### config.mk
export PLATFORM = ihp-sg13g2
export DESIGN_NAME = mem_arbiter
export DESIGN_NICKNAME = d
export VERILOG_FILES = /design/src/rtl/mem_arbiter.sv
export SDC_FILE = /design/constraint.sdc
export NUM_CORES = 1
export LEC_CHECK = 0
export BUFFER_PORTS_ARGS = -buffer_cell sg13g2_buf_2
export CAP_MARGIN = 10
export CORE_MARGIN = 35
export CORE_UTILIZATION = 40
export DETAILED_ROUTE_END_ITERATION = 10
export MAX_ROUTING_LAYER = Metal4
export PLACE_DENSITY = 0.67
export SYNTH_ARGS = -nofsm -noshare
export SYNTH_HDL_FRONTEND = slang
export SYNTH_SLANG_ARGS = --single-unit
### constraint.sdc
create_clock -name clk -period 3.6 [get_ports clk]
set_clock_uncertainty 0.05 [all_clocks]
set_input_delay 0.36 -clock clk [delete_from_list [all_inputs] [get_ports clk]]
set_output_delay 0.36 -clock clk [all_outputs]
set_load 0.02 [all_outputs]
### src/rtl/mem_arbiter.sv
// mem_arbiter: shares one single-port RAM between instruction fetch and load/store, LS first with IF anti-starvation
module mem_arbiter #(
   parameter int ADDR_W     = 7,
   parameter int RD_LAT     = 1,
   parameter int STARVE_MAX = 4
) (
   input  logic              clk,
   input  logic              rst,
   input  logic              if_req,
   input  logic [ADDR_W-1:0] if_addr,
   output logic              if_gnt,
   output logic              if_rvalid,
   output logic [31:0]       if_rdata,
   input  logic              ls_req,
   input  logic              ls_we,
   input  logic [3:0]        ls_be,
   input  logic [ADDR_W-1:0] ls_addr,
   input  logic [31:0]       ls_wdata,
   output logic              ls_gnt,
   output logic              ls_rvalid,
   output logic [31:0]       ls_rdata,
   output logic              ram_wren,
   output logic [3:0]        ram_be,
   output logic [ADDR_W-1:0] ram_addr,
   output logic [31:0]       ram_wdata,
   input  logic [31:0]       ram_rdata
);
   typedef enum logic [1:0] {IDLE, ACCESS, WAIT, RESP} state_t;
   state_t      r_state;
   logic        r_ls;
   logic        r_we;
   logic [3:0]  r_starve;
   logic [1:0]  r_lat;
   logic        w_idle;
   logic        w_if_sel;
   assign w_idle   = (r_state == IDLE) && !rst;
   assign w_if_sel = if_req && (!ls_req || r_starve == 4'(STARVE_MAX));
   assign if_gnt   = w_idle && w_if_sel;
   assign ls_gnt   = w_idle && ls_req && !w_if_sel;
   // arbitration, request capture, RAM drive and response sequencing
   always_ff @(posedge clk or posedge rst) begin
      if (rst) begin
         r_state   <= IDLE;
         r_ls      <= 1'b0;
         r_we      <= 1'b0;
         r_starve  <= '0;
         r_lat     <= '0;
         if_rvalid <= 1'b0;
         if_rdata  <= '0;
         ls_rvalid <= 1'b0;
         ls_rdata  <= '0;
         ram_wren  <= 1'b0;
         ram_be    <= '0;
         ram_addr  <= '0;
         ram_wdata <= '0;
      end else begin
         ram_wren  <= 1'b0;
         if_rvalid <= 1'b0;
         ls_rvalid <= 1'b0;
         case (r_state)
            IDLE: begin
               r_starve <= (if_gnt || !if_req) ? 4'd0 :
                           (ls_gnt && r_starve != 4'(STARVE_MAX)) ? r_starve + 4'd1 : r_starve;
               if (if_gnt || ls_gnt) begin
                  r_ls      <= ls_gnt;
                  r_we      <= ls_gnt && ls_we;
                  ram_wren  <= ls_gnt && ls_we;
                  ram_be    <= ls_gnt ? ls_be : 4'd0;
                  ram_addr  <= ls_gnt ? ls_addr : if_addr;
                  ram_wdata <= ls_gnt ? ls_wdata : 32'd0;
                  r_state   <= ACCESS;
               end
            end
            ACCESS: begin
               r_lat   <= 2'(RD_LAT - 1);
               r_state <= r_we ? IDLE : WAIT;
            end
            WAIT: begin
               r_lat <= r_lat - 2'd1;
               if (r_lat == 2'd0) begin
                  r_state   <= RESP;
                  ls_rvalid <= r_ls;
                  if_rvalid <= !r_ls;
                  ls_rdata  <= r_ls ? ram_rdata : ls_rdata;
                  if_rdata  <= r_ls ? if_rdata : ram_rdata;
               end
            end
            default: r_state <= IDLE;
         endcase
      end
   end
endmodule

### ihp-sg13g2_excerpts/config.mk
# From ihp-sg13g2/config.mk (excerpt)
# The design's config.mk overrides what is set with ?=.
export DONT_USE_CELLS += \
sg13g2_lgcp_1 \
sg13g2_sighold \
sg13g2_slgcp_1 \
sg13g2_dfrbp_2
export CORE_MARGIN ?= 17.5
export PLACE_DENSITY ?= 0.65
export MIN_ROUTING_LAYER    ?= Metal2
export MAX_ROUTING_LAYER    ?= Metal5
### ihp-sg13g2_excerpts/tech.lef
# From ihp-sg13g2/lef/sg13g2_tech.lef (excerpt)
LAYER Metal1
  TYPE ROUTING ;
  DIRECTION HORIZONTAL ;
  PITCH 0.42 ;
  WIDTH 0.16 ;
END Metal1
LAYER Metal2
  TYPE ROUTING ;
  DIRECTION VERTICAL ;
  PITCH 0.48 ;
  WIDTH 0.20 ;
END Metal2
LAYER Metal3
  TYPE ROUTING ;
  DIRECTION HORIZONTAL ;
  PITCH 0.42 ;
  WIDTH 0.20 ;
END Metal3
LAYER Metal4
  TYPE ROUTING ;
  DIRECTION VERTICAL ;
  PITCH 0.48 ;
  WIDTH 0.20 ;
END Metal4
LAYER Metal5
  TYPE ROUTING ;
  DIRECTION HORIZONTAL ;
  PITCH 0.42 ;
  WIDTH 0.20 ;
END Metal5
# From ihp-sg13g2/lef/sg13g2_stdcell.lef (excerpt)
SITE CoreSite
  CLASS CORE ;
  SIZE 0.48 BY 3.78 ;
END CoreSite
### ihp-sg13g2_excerpts/setRC.tcl
# From ihp-sg13g2/setRC.tcl (excerpt)
# Resistance in kohm and capacitance in pF, per um of wire. Final timing uses extracted values instead.
set_layer_rc -layer Metal2 -resistance 2.53519E-03 -capacitance 1.69121E-04
set_layer_rc -layer Metal3 -resistance 1.54329E-03 -capacitance 1.82832E-04
set_layer_rc -layer Metal4 -resistance 6.31424E-04 -capacitance 1.66454E-04
set_layer_rc -layer Metal5 -resistance 6.84051E-04 -capacitance 8.57431E-05
set_wire_rc -signal -resistance 2.07259E-03 -capacitance 1.73072E-04
set_wire_rc -clock -resistance 2.48603E-03 -capacitance 1.44812E-04
### ihp-sg13g2_excerpts/cells.lib
/* An excerpt, not the whole library; the values are those that the flow read. It holds, for a
   selection of cell families, the type with the most instances after synthesis (run 1). It also
   covers part of the worst setup path after synthesis (run 1). Some of that path's arcs have their
   delay table, with only the index points near the path's slews and loads. Other cells, attributes
   and tables are omitted. */
/* ihp-sg13g2/lib/sg13g2_stdcell_typ_1p20V_25C.lib */
library (sg13g2_stdcell_typ_1p20V_25C) {
  delay_model : table_lookup;
  capacitive_load_unit (1,pf);
  leakage_power_unit : "1pW";
  time_unit : "1ns";
  voltage_unit : "1V";
  nom_temperature : 25;
  nom_voltage : 1.2;
  operating_conditions (sg13g2_stdcell_typ_1p20V_25C) {
    process : 1;
    temperature : 25;
    voltage : 1.2;
  }
  lu_table_template (TIMING_DELAY_7x7ds1) {
    variable_1 : input_net_transition;
    variable_2 : total_output_net_capacitance;
  }
  cell (sg13g2_a21o_1) {
    area : 12.7008;
    cell_leakage_power : 158.296;
    pin (X) {
      direction : "output";
      function : "((A1*A2)+B1)";
      max_capacitance : 0.3;
    }
    pin (A1) {
      direction : "input";
      capacitance : 0.00271758;
    }
    pin (A2) {
      direction : "input";
      capacitance : 0.00280734;
    }
    pin (B1) {
      direction : "input";
      capacitance : 0.00263163;
    }
  }
  cell (sg13g2_and2_1) {
    area : 9.072;
    cell_leakage_power : 137.61;
    pin (X) {
      direction : "output";
      function : "(A*B)";
      max_capacitance : 0.3;
    }
    pin (A) {
      direction : "input";
      capacitance : 0.00254256;
    }
    pin (B) {
      direction : "input";
      capacitance : 0.00253612;
    }
  }
  cell (sg13g2_and3_1) {
    area : 12.7008;
    pin (X) {
      direction : "output";
      function : "(A*B*C)";
      max_capacitance : 0.3;
      timing () {
        related_pin : "C";
        timing_sense : positive_unate;
        timing_type : combinational;
        cell_fall (TIMING_DELAY_7x7ds1) {
          index_1 ("0.0186, 0.0966");
          index_2 ("0.001, 0.0234");
          values ( \
            "0.0691248, 0.127808", \
            "0.107598, 0.167" \
          );
        }
      }
    }
    pin (A) {
      direction : "input";
      capacitance : 0.00253572;
    }
    pin (B) {
      direction : "input";
      capacitance : 0.00251441;
    }
    pin (C) {
      direction : "input";
      capacitance : 0.00252248;
    }
  }
  cell (sg13g2_buf_16) {
    area : 45.36;
    pin (X) {
      direction : "output";
      function : "A";
      max_capacitance : 4.8;
      timing () {
        related_pin : "A";
        timing_sense : positive_unate;
        timing_type : combinational;
        cell_fall (TIMING_DELAY_7x7ds1) {
          index_1 ("0.0186, 0.0966");
          index_2 ("0.001, 0.3744");
          values ( \
            "0.0631229, 0.12956", \
            "0.100157, 0.167888" \
          );
        }
      }
    }
    pin (A) {
      direction : "input";
      capacitance : 0.0170499;
    }
  }
  cell (sg13g2_buf_4) {
    area : 14.5152;
    pin (X) {
      direction : "output";
      function : "A";
      max_capacitance : 1.2;
      timing () {
        related_pin : "A";
        timing_sense : positive_unate;
        timing_type : combinational;
        cell_rise (TIMING_DELAY_7x7ds1) {
          index_1 ("0.0186, 0.0966");
          index_2 ("0.001, 0.0936, 0.156");
          values ( \
            "0.0708627, 0.146472, 0.190494", \
            "0.112562, 0.189354, 0.233147" \
          );
        }
        cell_fall (TIMING_DELAY_7x7ds1) {
          index_1 ("0.0186, 0.0966");
          index_2 ("0.001, 0.0936");
          values ( \
            "0.0624446, 0.126646", \
            "0.0998451, 0.165055" \
          );
        }
      }
    }
    pin (A) {
      direction : "input";
      capacitance : 0.00370215;
    }
  }
  cell (sg13g2_buf_8) {
    area : 23.5872;
    pin (X) {
      direction : "output";
      function : "A";
      max_capacitance : 2.4;
      timing () {
        related_pin : "A";
        timing_sense : positive_unate;
        timing_type : combinational;
        cell_fall (TIMING_DELAY_7x7ds1) {
          index_1 ("0.0186, 0.0966, 0.174");
          index_2 ("0.001, 0.1872, 0.312");
          values ( \
            "0.0630408, 0.128584, 0.164302", \
            "0.100198, 0.166951, 0.202729", \
            "0.124937, 0.193854, 0.229647" \
          );
        }
      }
    }
    pin (A) {
      direction : "input";
      capacitance : 0.00856578;
    }
  }
  cell (sg13g2_dfrbpq_1) {
    area : 48.9888;
    cell_leakage_power : 510.516;
    pin (Q) {
      direction : "output";
      function : "IQ";
      max_capacitance : 0.3;
    }
    pin (CLK) {
      direction : "input";
      capacitance : 0.00276968;
    }
    pin (D) {
      direction : "input";
      capacitance : 0.00141962;
    }
    pin (RESET_B) {
      direction : "input";
      capacitance : 0.00508666;
    }
    ff (IQ,IQN) {
      clear : "RESET_B'";
      clocked_on : "CLK";
      next_state : "D";
    }
  }
  cell (sg13g2_mux2_1) {
    area : 18.144;
    cell_leakage_power : 246.339;
    pin (X) {
      direction : "output";
      function : "(!S*A0)+(S*A1)";
      max_capacitance : 0.3;
    }
    pin (A0) {
      direction : "input";
      capacitance : 0.00278055;
    }
    pin (A1) {
      direction : "input";
      capacitance : 0.00288461;
    }
    pin (S) {
      direction : "input";
      capacitance : 0.00505031;
    }
  }
  cell (sg13g2_nand3_1) {
    area : 9.072;
    pin (Y) {
      direction : "output";
      function : "!(A*B*C)";
      max_capacitance : 0.3;
      timing () {
        related_pin : "B";
        timing_sense : negative_unate;
        timing_type : combinational;
        cell_fall (TIMING_DELAY_7x7ds1) {
          index_1 ("0.0186, 0.0966");
          index_2 ("0.001, 0.0234");
          values ( \
            "0.0533148, 0.188643", \
            "0.0793009, 0.223065" \
          );
        }
      }
    }
    pin (A) {
      direction : "input";
      capacitance : 0.00287977;
    }
    pin (B) {
      direction : "input";
      capacitance : 0.00300949;
    }
    pin (C) {
      direction : "input";
      capacitance : 0.00297917;
    }
  }
}
# Cells and area after synthesis (run 1), for the excerpt's cell types

Instances and area:

| library cell     | count | area (µm²) |
|---|---|---|
| dfrbpq_1         | 120   | 5878.7 |
| mux2_1           | 64    | 1161.2 |
| and2_1           | 42    | 381.0 |
| a21o_1           | 40    | 508.0 |
| and3_1           | 8     | 101.6 |
| buf_8            | 7     | 165.1 |
| buf_4            | 6     | 87.1 |
| nand3_1          | 6     | 54.4 |
| buf_16           | 1     | 45.4 |
| other types (18) | 67    | 591.2 |
| all cells        | 361   | 8973.7 |

# Slew, load and delay along the worst setup path after synthesis (run 1)

OpenSTA, ideal clock, no wires.

Path type: input -> output
Arrival at the input port: 0.3600 ns

Arcs:

| library cell | timing arc | edge in and out | input slew (ns) | output load (pF) | arc delay (ns) |
|---|---|---|---|---|---|
| buf_4        | A to X     | rise to rise    | 0.0000          | 0.0305           | 0.0849 |
| nand3_1      | B to Y     | rise to fall    | 0.0465          | 0.0036           | 0.0783 |
| buf_4        | A to X     | fall to fall    | 0.0664          | 0.0228           | 0.1006 |
| and3_1       | C to X     | fall to fall    | 0.0337          | 0.0084           | 0.0960 |
| buf_8        | A to X     | fall to fall    | 0.0384          | 0.0420           | 0.0870 |
| buf_16       | A to X     | fall to fall    | 0.0318          | 0.0444           | 0.0771 |

Arrival time: 0.8840 ns
Data required time: 3.1900 ns
Setup slack: 2.3060 ns

==> results of run 1 <==
cells by family after synthesis:
kind of cell / count (synthesis) / share of synthesized area, %
DFF: 120 / 65.51
and+or+nand+nor: 75 / 8.108
AOI/OAI and AO/OA: 69 / 8.751
muxes: 64 / 12.94
buffers and inverters: 33 / 4.691
cells in the mapped netlist:
library cell	instances
nor2b_2	1
a21oi_1	2
nor3_2	2
mux2_1	64
and2_1	42
nand2_2	1
nand2_1	3
dfrbpq_1	120
nor2_2	1
nor3_1	1
buf_4	6
nor2b_1	2
nand3b_1	1
or2_1	1
nand4_1	1
nand3_1	6
inv_1	11
buf_1	5
a22oi_1	8
buf_8	7
and3_1	8
a21o_1	40
o21ai_1	19
buf_16	1
buf_2	3
nand2b_1	3
nor2_1	2
per-stage QoR:
step	setup WS (ns)	utilization [%]	instances
4_1_cts	1.751	57.19	636
2_1_floorplan	0.9267	-	361
6_report	1.759	57.19	636
3_3_place_gp	1.801	49.97	579
3_5_place_dp	1.719	49.97	579
5_1_grt	1.640	57.19	636
how the worst max path moves through the flow:
stage | start | endpoint | cells after the start
2_1_floorplan | rst | if_rdata[0] | 1
3_3_place_gp | rst | ram_wdata[26] | 9
3_5_place_dp | rst | ram_wdata[19] | 9
4_1_cts | r_starve[0] | ls_gnt | 4
5_1_grt | r_starve[0] | ls_gnt | 4
6_report | r_starve[0] | ls_gnt | 4
registers in the layout, summed over array words and instances (netlist names), 2 cells and up:
name / flops
r_state: 2
r_lat: 2
ls_rdata: 32
ram_be: 4
if_rdata: 32
r_starve: 4
ram_wdata: 32
ram_addr: 7
layer usage:
layer	vias up	share of wire, %	track usage [%]
Metal1	1900	-	-
Metal2	1736	44	12.53
Metal3	34	56	12.67
Metal4	0	0.43	0
Metal5	-	0	-
worst reg2reg max path, stage by stage (launching register included):
cell and delay (ns):
dfrbpq_1 0.22, nor3_2 0.14, nand3_1 0.31, and3_1 0.26, buf_1 0.14, buf_1 0.13, buf_1 0.12, buf_1 0.14
a21o_1 0.14
power groups by stage:
| stage | registers, µW | clock network, µW | logic (µW) |
|---|---|---|---|
| CTS | 2950 | 1860 | 1660 |
| finish | 2940 | 1840 | 1630 |
| detailed placement | 2950 | 0 | 1660 |
| floorplan | 3250 | 0 | 643 |
| global placement | 2940 | 0 | 1640 |
| global route | 2990 | 1930 | 1760 |
area by class of cell:
cell class | instances | area, µm²
clock buffers | 49 | 1504
clock inverters | 8 | 43.55
fillers | 1108 | 9179
inverters | 11 | 59.88
multi-input cells | 208 | 2674
flip-flops and latches | 120 | 5879
repair buffers | 240 | 2103
==> qor.txt, run 1 <==
outcome -> complete, but fails checks
failing checks -> max-fanout violations
pin count of the biggest net entering global routing -> 17
crit path DAT -> 1.43 ns
WHS -> 0.1107 ns
length in cells of the worst reg-to-reg path -> 8
combinational power share -> 25.4%
Inserted Diodes -> 0
syn_nets -> 448
Hold WC Path Type -> input port to flop
DRT iter0 DRCs -> 145
post-synth top area cell -> dfrbpq_1
mean number of vias per cell -> 5.770
vias in the first global route -> 4121
post-synth top area share -> 65.51%
Max VDD drop -> 0.004217 V
H-tree depth -> 5
num tapcells -> 0
routed length per instance -> 36.81 µm
Max Cap Viol -> 0
synthesized area -> 8974 µm²
max-fanout violation count -> 1
# DRC -> 0
post-synthesis sequential area ratio -> 65.51%
total global-route track usage -> 8.738%
CTS Buf Count -> 49
grt ovf -> 0
Max Transition Viols Final -> 0
Hold Crit Start -> ls_we
CP top delay family -> simple AND/OR/NAND/NOR gates
worst hold stages -> 2
most frequent cells in the layout -> buf_2 (199), dfrbpq_1 (120), mux2_1 (64)
critical path launch point type -> flop
Port Buffer Count -> 198
Top-Level Pins -> 199
Initial Util -> 41.85%
Area after DPL -> 10720 µm²
sequence of cells on the critical path -> nor3_2 > nand3_1 > and3_1 > buf_2
Slowest-stage cell, CP -> nand3_1
Reg-to-Reg Start -> r_starve[0]
CTS tree -> built
synth warn -> 1
most common cell after layout, fill and taps aside -> buf_2
Seq pwr share -> 45.9%
Worst Path Required -> 3.19 ns
Int Pwr -> 4791 µW
die width -> 219.8 µm
slew margin rel. -> 82.81%
Tot Pwr -> 6410 µW
Setup Fix Bufs, Post-CTS -> 0
post_cts resized -> 0
GP Congestion -> 0.7678
post-route cell area -> 12260 µm²
Reg clk slew, reported paths -> 0.02 ns
initial antenna violation count -> 0
setup_tns -> 0 ns
Power Dens Cells -> 522.7 nW/µm²
CTS Hold Buffers Added -> 0
top cells by area, synth -> dfrbpq_1 (66%), mux2_1 (13%), a21o_1 (5.7%)
R2R Setup Slk -> 1.82 ns
#FFs+latches synth -> 120
share of cells above drive strength 1 -> 39.78%
endpoints failing setup -> 0
Metal2 Wirelength -> 10280 µm
Tcrit/Tclk final -> 51.14%
Area Overhead vs Synth -> 36.66%
nets -> 717
P_leak -> 0.6795 µW
largest stage delay on the critical path -> 0.31 ns
Synth Area per Inst -> 24.86 µm²
clk buf depth -> 3
endpoints failing hold -> 0
worst slew pin tran -> 0.4310 ns
unrepaired setup endpoints after global routing -> false
DPL Wire Length -> 18940 µm
Die Ht -> 219.8 µm
Metal4 wire length -> 101 µm
clock period minus worst slack -> 1.841 ns
Clock Tree Root -> buf_8
largest fanout on the critical path -> 8
worst skew pair latency -> 0.36 ns
First-pass DRT Iterations -> 4
Max Clk Rate -> 543.2 MHz
Switch Pwr -> 1618 µW
Clk pwr share -> 28.7%
net switching fraction of the power -> 25.24%
Worst setup EP type -> output pin
Routed WL -> 23410 µm
Netlist cell types -> 27
first-pass GRT wire length -> 33310 µm
Placeable Area -> 21440 µm²
Vias -> 3670
gate count after technology mapping -> 361
Metal3 WL -> 13030 µm
clock sink count -> 120
die area -> 48310 µm²
Rows -> 38
Hold EP -> ram_wren
Antenna Nets Post-Route -> 0
RR Endpoint -> ram_wdata[11]
CP Buf/Inv Count -> 1
critical path type -> flop to output pin
Note: power is estimated with default switching activity, not from simulation.
==> run 2: changes to the inputs <==
Clock period 3.6 ns to 1.8 ns, I/O delays scaled along.
==> qor.txt, run 2 (synthesized netlist as in run 1, its figures left out) <==
outcome -> complete, but fails checks
failing checks -> max-fanout violations
total global-route track usage -> 9.982% (+1.2 points)
Worst setup EP type -> output pin
DRT iter0 DRCs -> 155 (+6.9%)
routed length per instance -> 37.01 µm (+0.54%)
Placeable Area -> 21440 µm² (unchanged)
Antenna Nets Post-Route -> 0 (unchanged)
crit path DAT -> 1.36 ns (-0.07 ns)
first-pass GRT wire length -> 38280 µm (+15%)
Initial Util -> 41.85% (unchanged)
Slowest-stage cell, CP -> nand3b_1
Worst Path Required -> 1.57 ns (-1.62 ns)
clock period minus worst slack -> 1.587 ns
Hold WC Path Type -> input port to flop
Area Overhead vs Synth -> 51.46%
share of cells above drive strength 1 -> 35.73% (-4.0 points)
nets -> 803 (+12%)
Top-Level Pins -> 199 (unchanged)
critical path launch point type -> flop
mean number of vias per cell -> 5.738 (-0.56%)
First-pass DRT Iterations -> 4 (unchanged)
endpoints failing setup -> 0 (unchanged)
initial antenna violation count -> 0 (unchanged)
Power Dens Cells -> 958.8 nW/µm² (+83%)
unrepaired setup endpoints after global routing -> false
Port Buffer Count -> 198 (unchanged)
sequence of cells on the critical path -> nor3_2 > a21oi_1 > nand3b_1 > inv_1 > buf_2
clock sink count -> 120 (unchanged)
# DRC -> 0 (unchanged)
Routed WL -> 26720 µm (+14%)
post_cts resized -> 0 (unchanged)
largest fanout on the critical path -> 6 (-2)
critical path type -> flop to output pin
clk buf depth -> 3 (unchanged)
die area -> 48310 µm² (unchanged)
CP Buf/Inv Count -> 2 (+1)
max-fanout violation count -> 1 (unchanged)
Max VDD drop -> 0.01036 V (+150%)
Tcrit/Tclk final -> 88.16%
most frequent cells in the layout -> buf_2 (202), dfrbpq_1 (120), dlygate4sd3_1 (76)
Rows -> 38 (unchanged)
Max Clk Rate -> 630.2 MHz
CTS tree -> built
H-tree depth -> 5 (unchanged)
most common cell after layout, fill and taps aside -> buf_2
Top Registers -> if_rdata x32, ls_rdata x32, ram_wdata x32
vias in the first global route -> 4709 (+14%)
GP Congestion -> 0.7666 (-0.16%)
largest stage delay on the critical path -> 0.29 ns (-0.02 ns)
P_leak -> 0.6402 µW (-5.8%)
grt ovf -> 0 (unchanged)
Max Cap Viol -> 0 (unchanged)
worst slew pin tran -> 0.3178 ns (-0.1132 ns)
num tapcells -> 0 (unchanged)
Max Transition Viols Final -> 0 (unchanged)
Die Ht -> 219.8 µm (unchanged)
Clock Tree Root -> buf_8
Reg clk slew, reported paths -> 0.02 ns (about the same)
slew margin rel. -> 87.33% (+4.5 points)
DPL Wire Length -> 19250 µm (+1.7%)
Finished Core Util -> 63.39% (+6.2 points)
CTS Buf Count -> 49 (unchanged)
setup_tns -> 0 ns (unchanged)
endpoints failing hold -> 0 (unchanged)
CP top delay family -> simple AND/OR/NAND/NOR gates
worst skew pair latency -> 0.36 ns (about the same)
Vias -> 4143 (+13%)
pin count of the biggest net entering global routing -> 17 (unchanged)
Inserted Diodes -> 0 (unchanged)
die width -> 219.8 µm (unchanged)
==> run 2: cell count changes in the layout (fill, tap and decap cells not counted) <==
cell / before / now
buf_1: 41 / 47
buf_4: 0 / 1
inv_2: 0 / 1
inv_1: 19 / 18
dlygate4sd3_1: 0 / 76
buf_2: 199 / 202
==> run 2: area by class of cell <==
type / instances / area, µm²
fill: 947 / 7851
multi-input combinational: 208 / 2674
timing repair buffer: 326 / 3429
clock buffer: 49 / 1504
clock inverter: 8 / 43.55
inverter: 11 / 61.69
sequential: 120 / 5879
==> run 2: worst min-delay path: stages <==
cell and delay, ns:
buf_2 0.06, and3_1 0.07, a22oi_1 0.06, o21ai_1 0.05
==> run 2: layer usage <==
layer,wire (µm),track usage (%),vias up
Metal1,-,-,2067
Metal5,0,-,-
Metal3,13900,13.28,78
Metal2,12410,15.77,1998
Metal4,415,0.05346,0
==> run 2: worst paths after layout <==
check | from | end | slack [ns] | cells past startpoint
max in group asynchronous | rst | ram_wdata[18] | 1.08 | 4
max reg2reg | r_state[1] | ls_rdata[24] | 0.33 | 5
min reg2reg | r_we | r_state[1] | 0.23 | 1
min | ls_addr[1] | ram_addr[1] | 0.05 | 4
min in group asynchronous | rst | ram_wren | 0.09 | 2
max | r_starve[0] | if_gnt | 0.21 | 5
==> run 2: timing repair <==
item | 4_1_cts | 5_1_grt
hold endpoints to repair | 109 | 0
hold buffers | 76 | 0
setup buffers | 0 | 0
==> run 2: report_power, final <==
group | internal [µW] | total, µW | switching, µW
logic | 1640 | 3460 | 1830
clock network | 2640 | 3680 | 1040
registers | 5410 | 5890 | 478
==> run 2: through the flow <==
step / hold slack, ns / worst slack [ns] / std cells / total power, µW / area (µm²)
finish: 0.04607 / 0.2132 / 722 / 13030 / 13590
global route: 0.04512 / 0.08356 / 722 / 13560 / 13590
CTS: 0.01566 / 0.2227 / 722 / 13060 / 13590
detailed placement: 0.2225 / 0.2954 / 589 / 9234 / 10800
global placement: 0.2273 / 0.2977 / 589 / 9162 / 10800
floorplan: 0.2060 / 0.3097 / 361 / 7763 / 8976
==> run 3: changes to the inputs <==
Settings changed: CTS_BUF_LIST from default to sg13g2_buf_4 sg13g2_buf_8, PLACE_DENSITY 0.67 to 0.78.
==> qor.txt, run 3 (synthesized netlist as in run 1, its figures left out) <==
clk buf depth -> 3 (unchanged)
DPL Wire Length -> 19390 µm (+0.74%)
unrepaired setup endpoints after global routing -> false
vias in the first global route -> 4122 (-12%)
Vias -> 3847 (-7.1%)
pin count of the biggest net entering global routing -> 17 (unchanged)
clock sink count -> 120 (unchanged)
share of cells above drive strength 1 -> 38.57% (+2.8 points)
first-pass GRT wire length -> 33620 µm (-12%)
critical path type -> flop to output pin
failing checks -> max-fanout violations
slew margin rel. -> 84.71% (-2.6 points)
Antenna Nets Post-Route -> 0 (unchanged)
worst hold stages -> 3 (-1)
setup_tns -> 0 ns (unchanged)
die area -> 48310 µm² (unchanged)
post-route insts no fill -> 669 (-7.3%)
Int Pwr -> 8983 µW (-7.3%)
Power Dens Cells -> 981.2 nW/µm² (+2.3%)
DRT iter0 DRCs -> 207 (+34%)
worst skew pair latency -> 0.30 ns (-0.06 ns)
most frequent cells in the layout -> buf_2 (202), dfrbpq_1 (120), mux2_1 (64)
Initial Util -> 41.85% (unchanged)
Metal2 Wirelength -> 12760 µm (+2.8%)
WHS -> 0.01757 ns (-0.02850 ns)
Slowest-stage cell, CP -> nand3b_1
outcome -> complete, but fails checks
endpoints failing hold -> 0 (unchanged)
net switching fraction of the power -> 26.03% (+0.39 points)
grt ovf -> 0 (unchanged)
Reg-to-Reg Start -> r_state[0]
First-pass DRT Iterations -> 4 (unchanged)
Hold WC Path Type -> input port to flop
mean number of vias per cell -> 5.750 (+0.21%)
Area Overhead vs Synth -> 37.93%
Clk pwr share -> 24.0% (-4.2 points)
R2R Setup Slk -> 0.35 ns (+0.02 ns)
P_leak -> 0.6792 µW (+6.1%)
post_cts resized -> 0 (unchanged)
# DRC -> 0 (unchanged)
Setup Fix Bufs, Post-CTS -> 0 (unchanged)
Hold Crit Start -> if_addr[4]
Inst Count DP -> 589 (unchanged)
Port Buffer Count -> 198 (unchanged)
Top-Level Pins -> 199 (unchanged)
Worst setup EP type -> output pin
combinational power share -> 27.5% (+0.9 points)
Finished Core Util -> 57.73% (-5.7 points)
RR Endpoint -> ram_wdata[6]
Seq pwr share -> 48.5% (+3.3 points)
Max Clk Rate -> 636.5 MHz (+1.0%)
Max VDD drop -> 0.01422 V (+37%)
critical path launch point type -> flop
Rows -> 38 (unchanged)
nets -> 750 (-6.6%)
most common cell after layout, fill and taps aside -> buf_2
max-fanout violation count -> 1 (unchanged)
Tot Pwr -> 12140 µW (-6.8%)
GP Congestion -> 0.7573 (-1.2%)
Metal4 wire length -> 438 µm (+5.5%)
Top Registers -> if_rdata x32, ls_rdata x32, ram_wdata x32
Inserted Diodes -> 0 (unchanged)
die width -> 219.8 µm (unchanged)
sequence of cells on the critical path -> nor3_2 > nand3b_1 > inv_1 > buf_2
H-tree depth -> 5 (unchanged)
largest stage delay on the critical path -> 0.39 ns (+0.10 ns)
Hold EP -> ram_addr[4]
worst slew pin tran -> 0.3833 ns (+0.06547 ns)
Clock Tree Root -> buf_8
initial antenna violation count -> 0 (unchanged)
largest fanout on the critical path -> 8 (+2)
Tcrit/Tclk final -> 87.28% (-0.88 points)
CTS tree -> built
crit path DAT -> 1.34 ns (-0.02 ns)
Max Cap Viol -> 0 (unchanged)
Reg clk slew, reported paths -> 0.02 ns (about the same)
Metal3 WL -> 11300 µm (-19%)
Placeable Area -> 21440 µm² (unchanged)
routed length per instance -> 36.61 µm (-1.1%)
Max Transition Viols Final -> 0 (unchanged)
total global-route track usage -> 8.891% (-1.1 points)
num tapcells -> 0 (unchanged)
Die Ht -> 219.8 µm (unchanged)
Routed WL -> 24500 µm (-8.3%)
Worst Path Required -> 1.57 ns (about the same)
CTS Buf Count -> 49 (unchanged)
Switch Pwr -> 3161 µW (-5.4%)
length in cells of the worst reg-to-reg path -> 6 (+1)
endpoints failing setup -> 0 (unchanged)
clock period minus worst slack -> 1.571 ns (-0.01578 ns)
run 3: worst max path at each step:
stage	depth (start not counted)	end	slack [ns]	start
after CTS	4	if_gnt	0.22	r_state[0]
final	4	if_gnt	0.23	r_state[0]
after detailed placement	7	ram_wdata[6]	0.34	rst
after global placement	4	ls_rdata[11]	0.41	r_state[1]
after floorplan	1	if_rdata[0]	0.31	rst
after global routing	4	if_gnt	0.11	r_state[0]
run 3: timing repair:
action,4_1_cts,5_1_grt
setup endpoints to repair,0,0
hold buffers,7,16
hold endpoints to repair,7,16
run 3: critical path, delay by kind of cell (launching register included):
| kind | cells | cell delay (ns) |
|---|---|---|
| AND/OR/NAND/NOR | 2 | 0.62 |
| flip-flops | 1 | 0.23 |
| buffers and inverters | 2 | 0.20 |
run 3: layout make-up:
class / count / area (µm²)
Sequential cell: 120 / 5879
Multi-Input combinational cell: 208 / 2674
Clock buffer: 49 / 1156
Timing Repair Buffer: 273 / 2564
Inverter: 11 / 61.69
Clock inverter: 8 / 43.55
Fill cell: 1060 / 9065
run 3: layer usage:
| metal | share of wire (%) | track usage, % |
|---|---|---|
| Metal3 | 46 | 10.99 |
| Metal5 | 0 | - |
| Metal2 | 52 | 15.08 |
| Metal4 | 1.8 | 0.07128 |
run 3: power groups by stage:
stage	sequential, µW	combinational (µW)	clock (µW)
2_1_floorplan	6480	1290	0
3_3_place_gp	5860	3280	0
3_5_place_dp	5900	3350	0
4_1_cts	5890	3380	2950
5_1_grt	5980	3610	3070
6_report	5890	3340	2910
run 3: stage by stage:
step                worst slack [ns]  instance area [µm²]
CTS                           0.2237                12120
floorplan                     0.3097                 8976
global route                  0.1063                12380
detailed placement            0.3401                10800
global placement              0.4148                10800
finish                        0.2290                12380
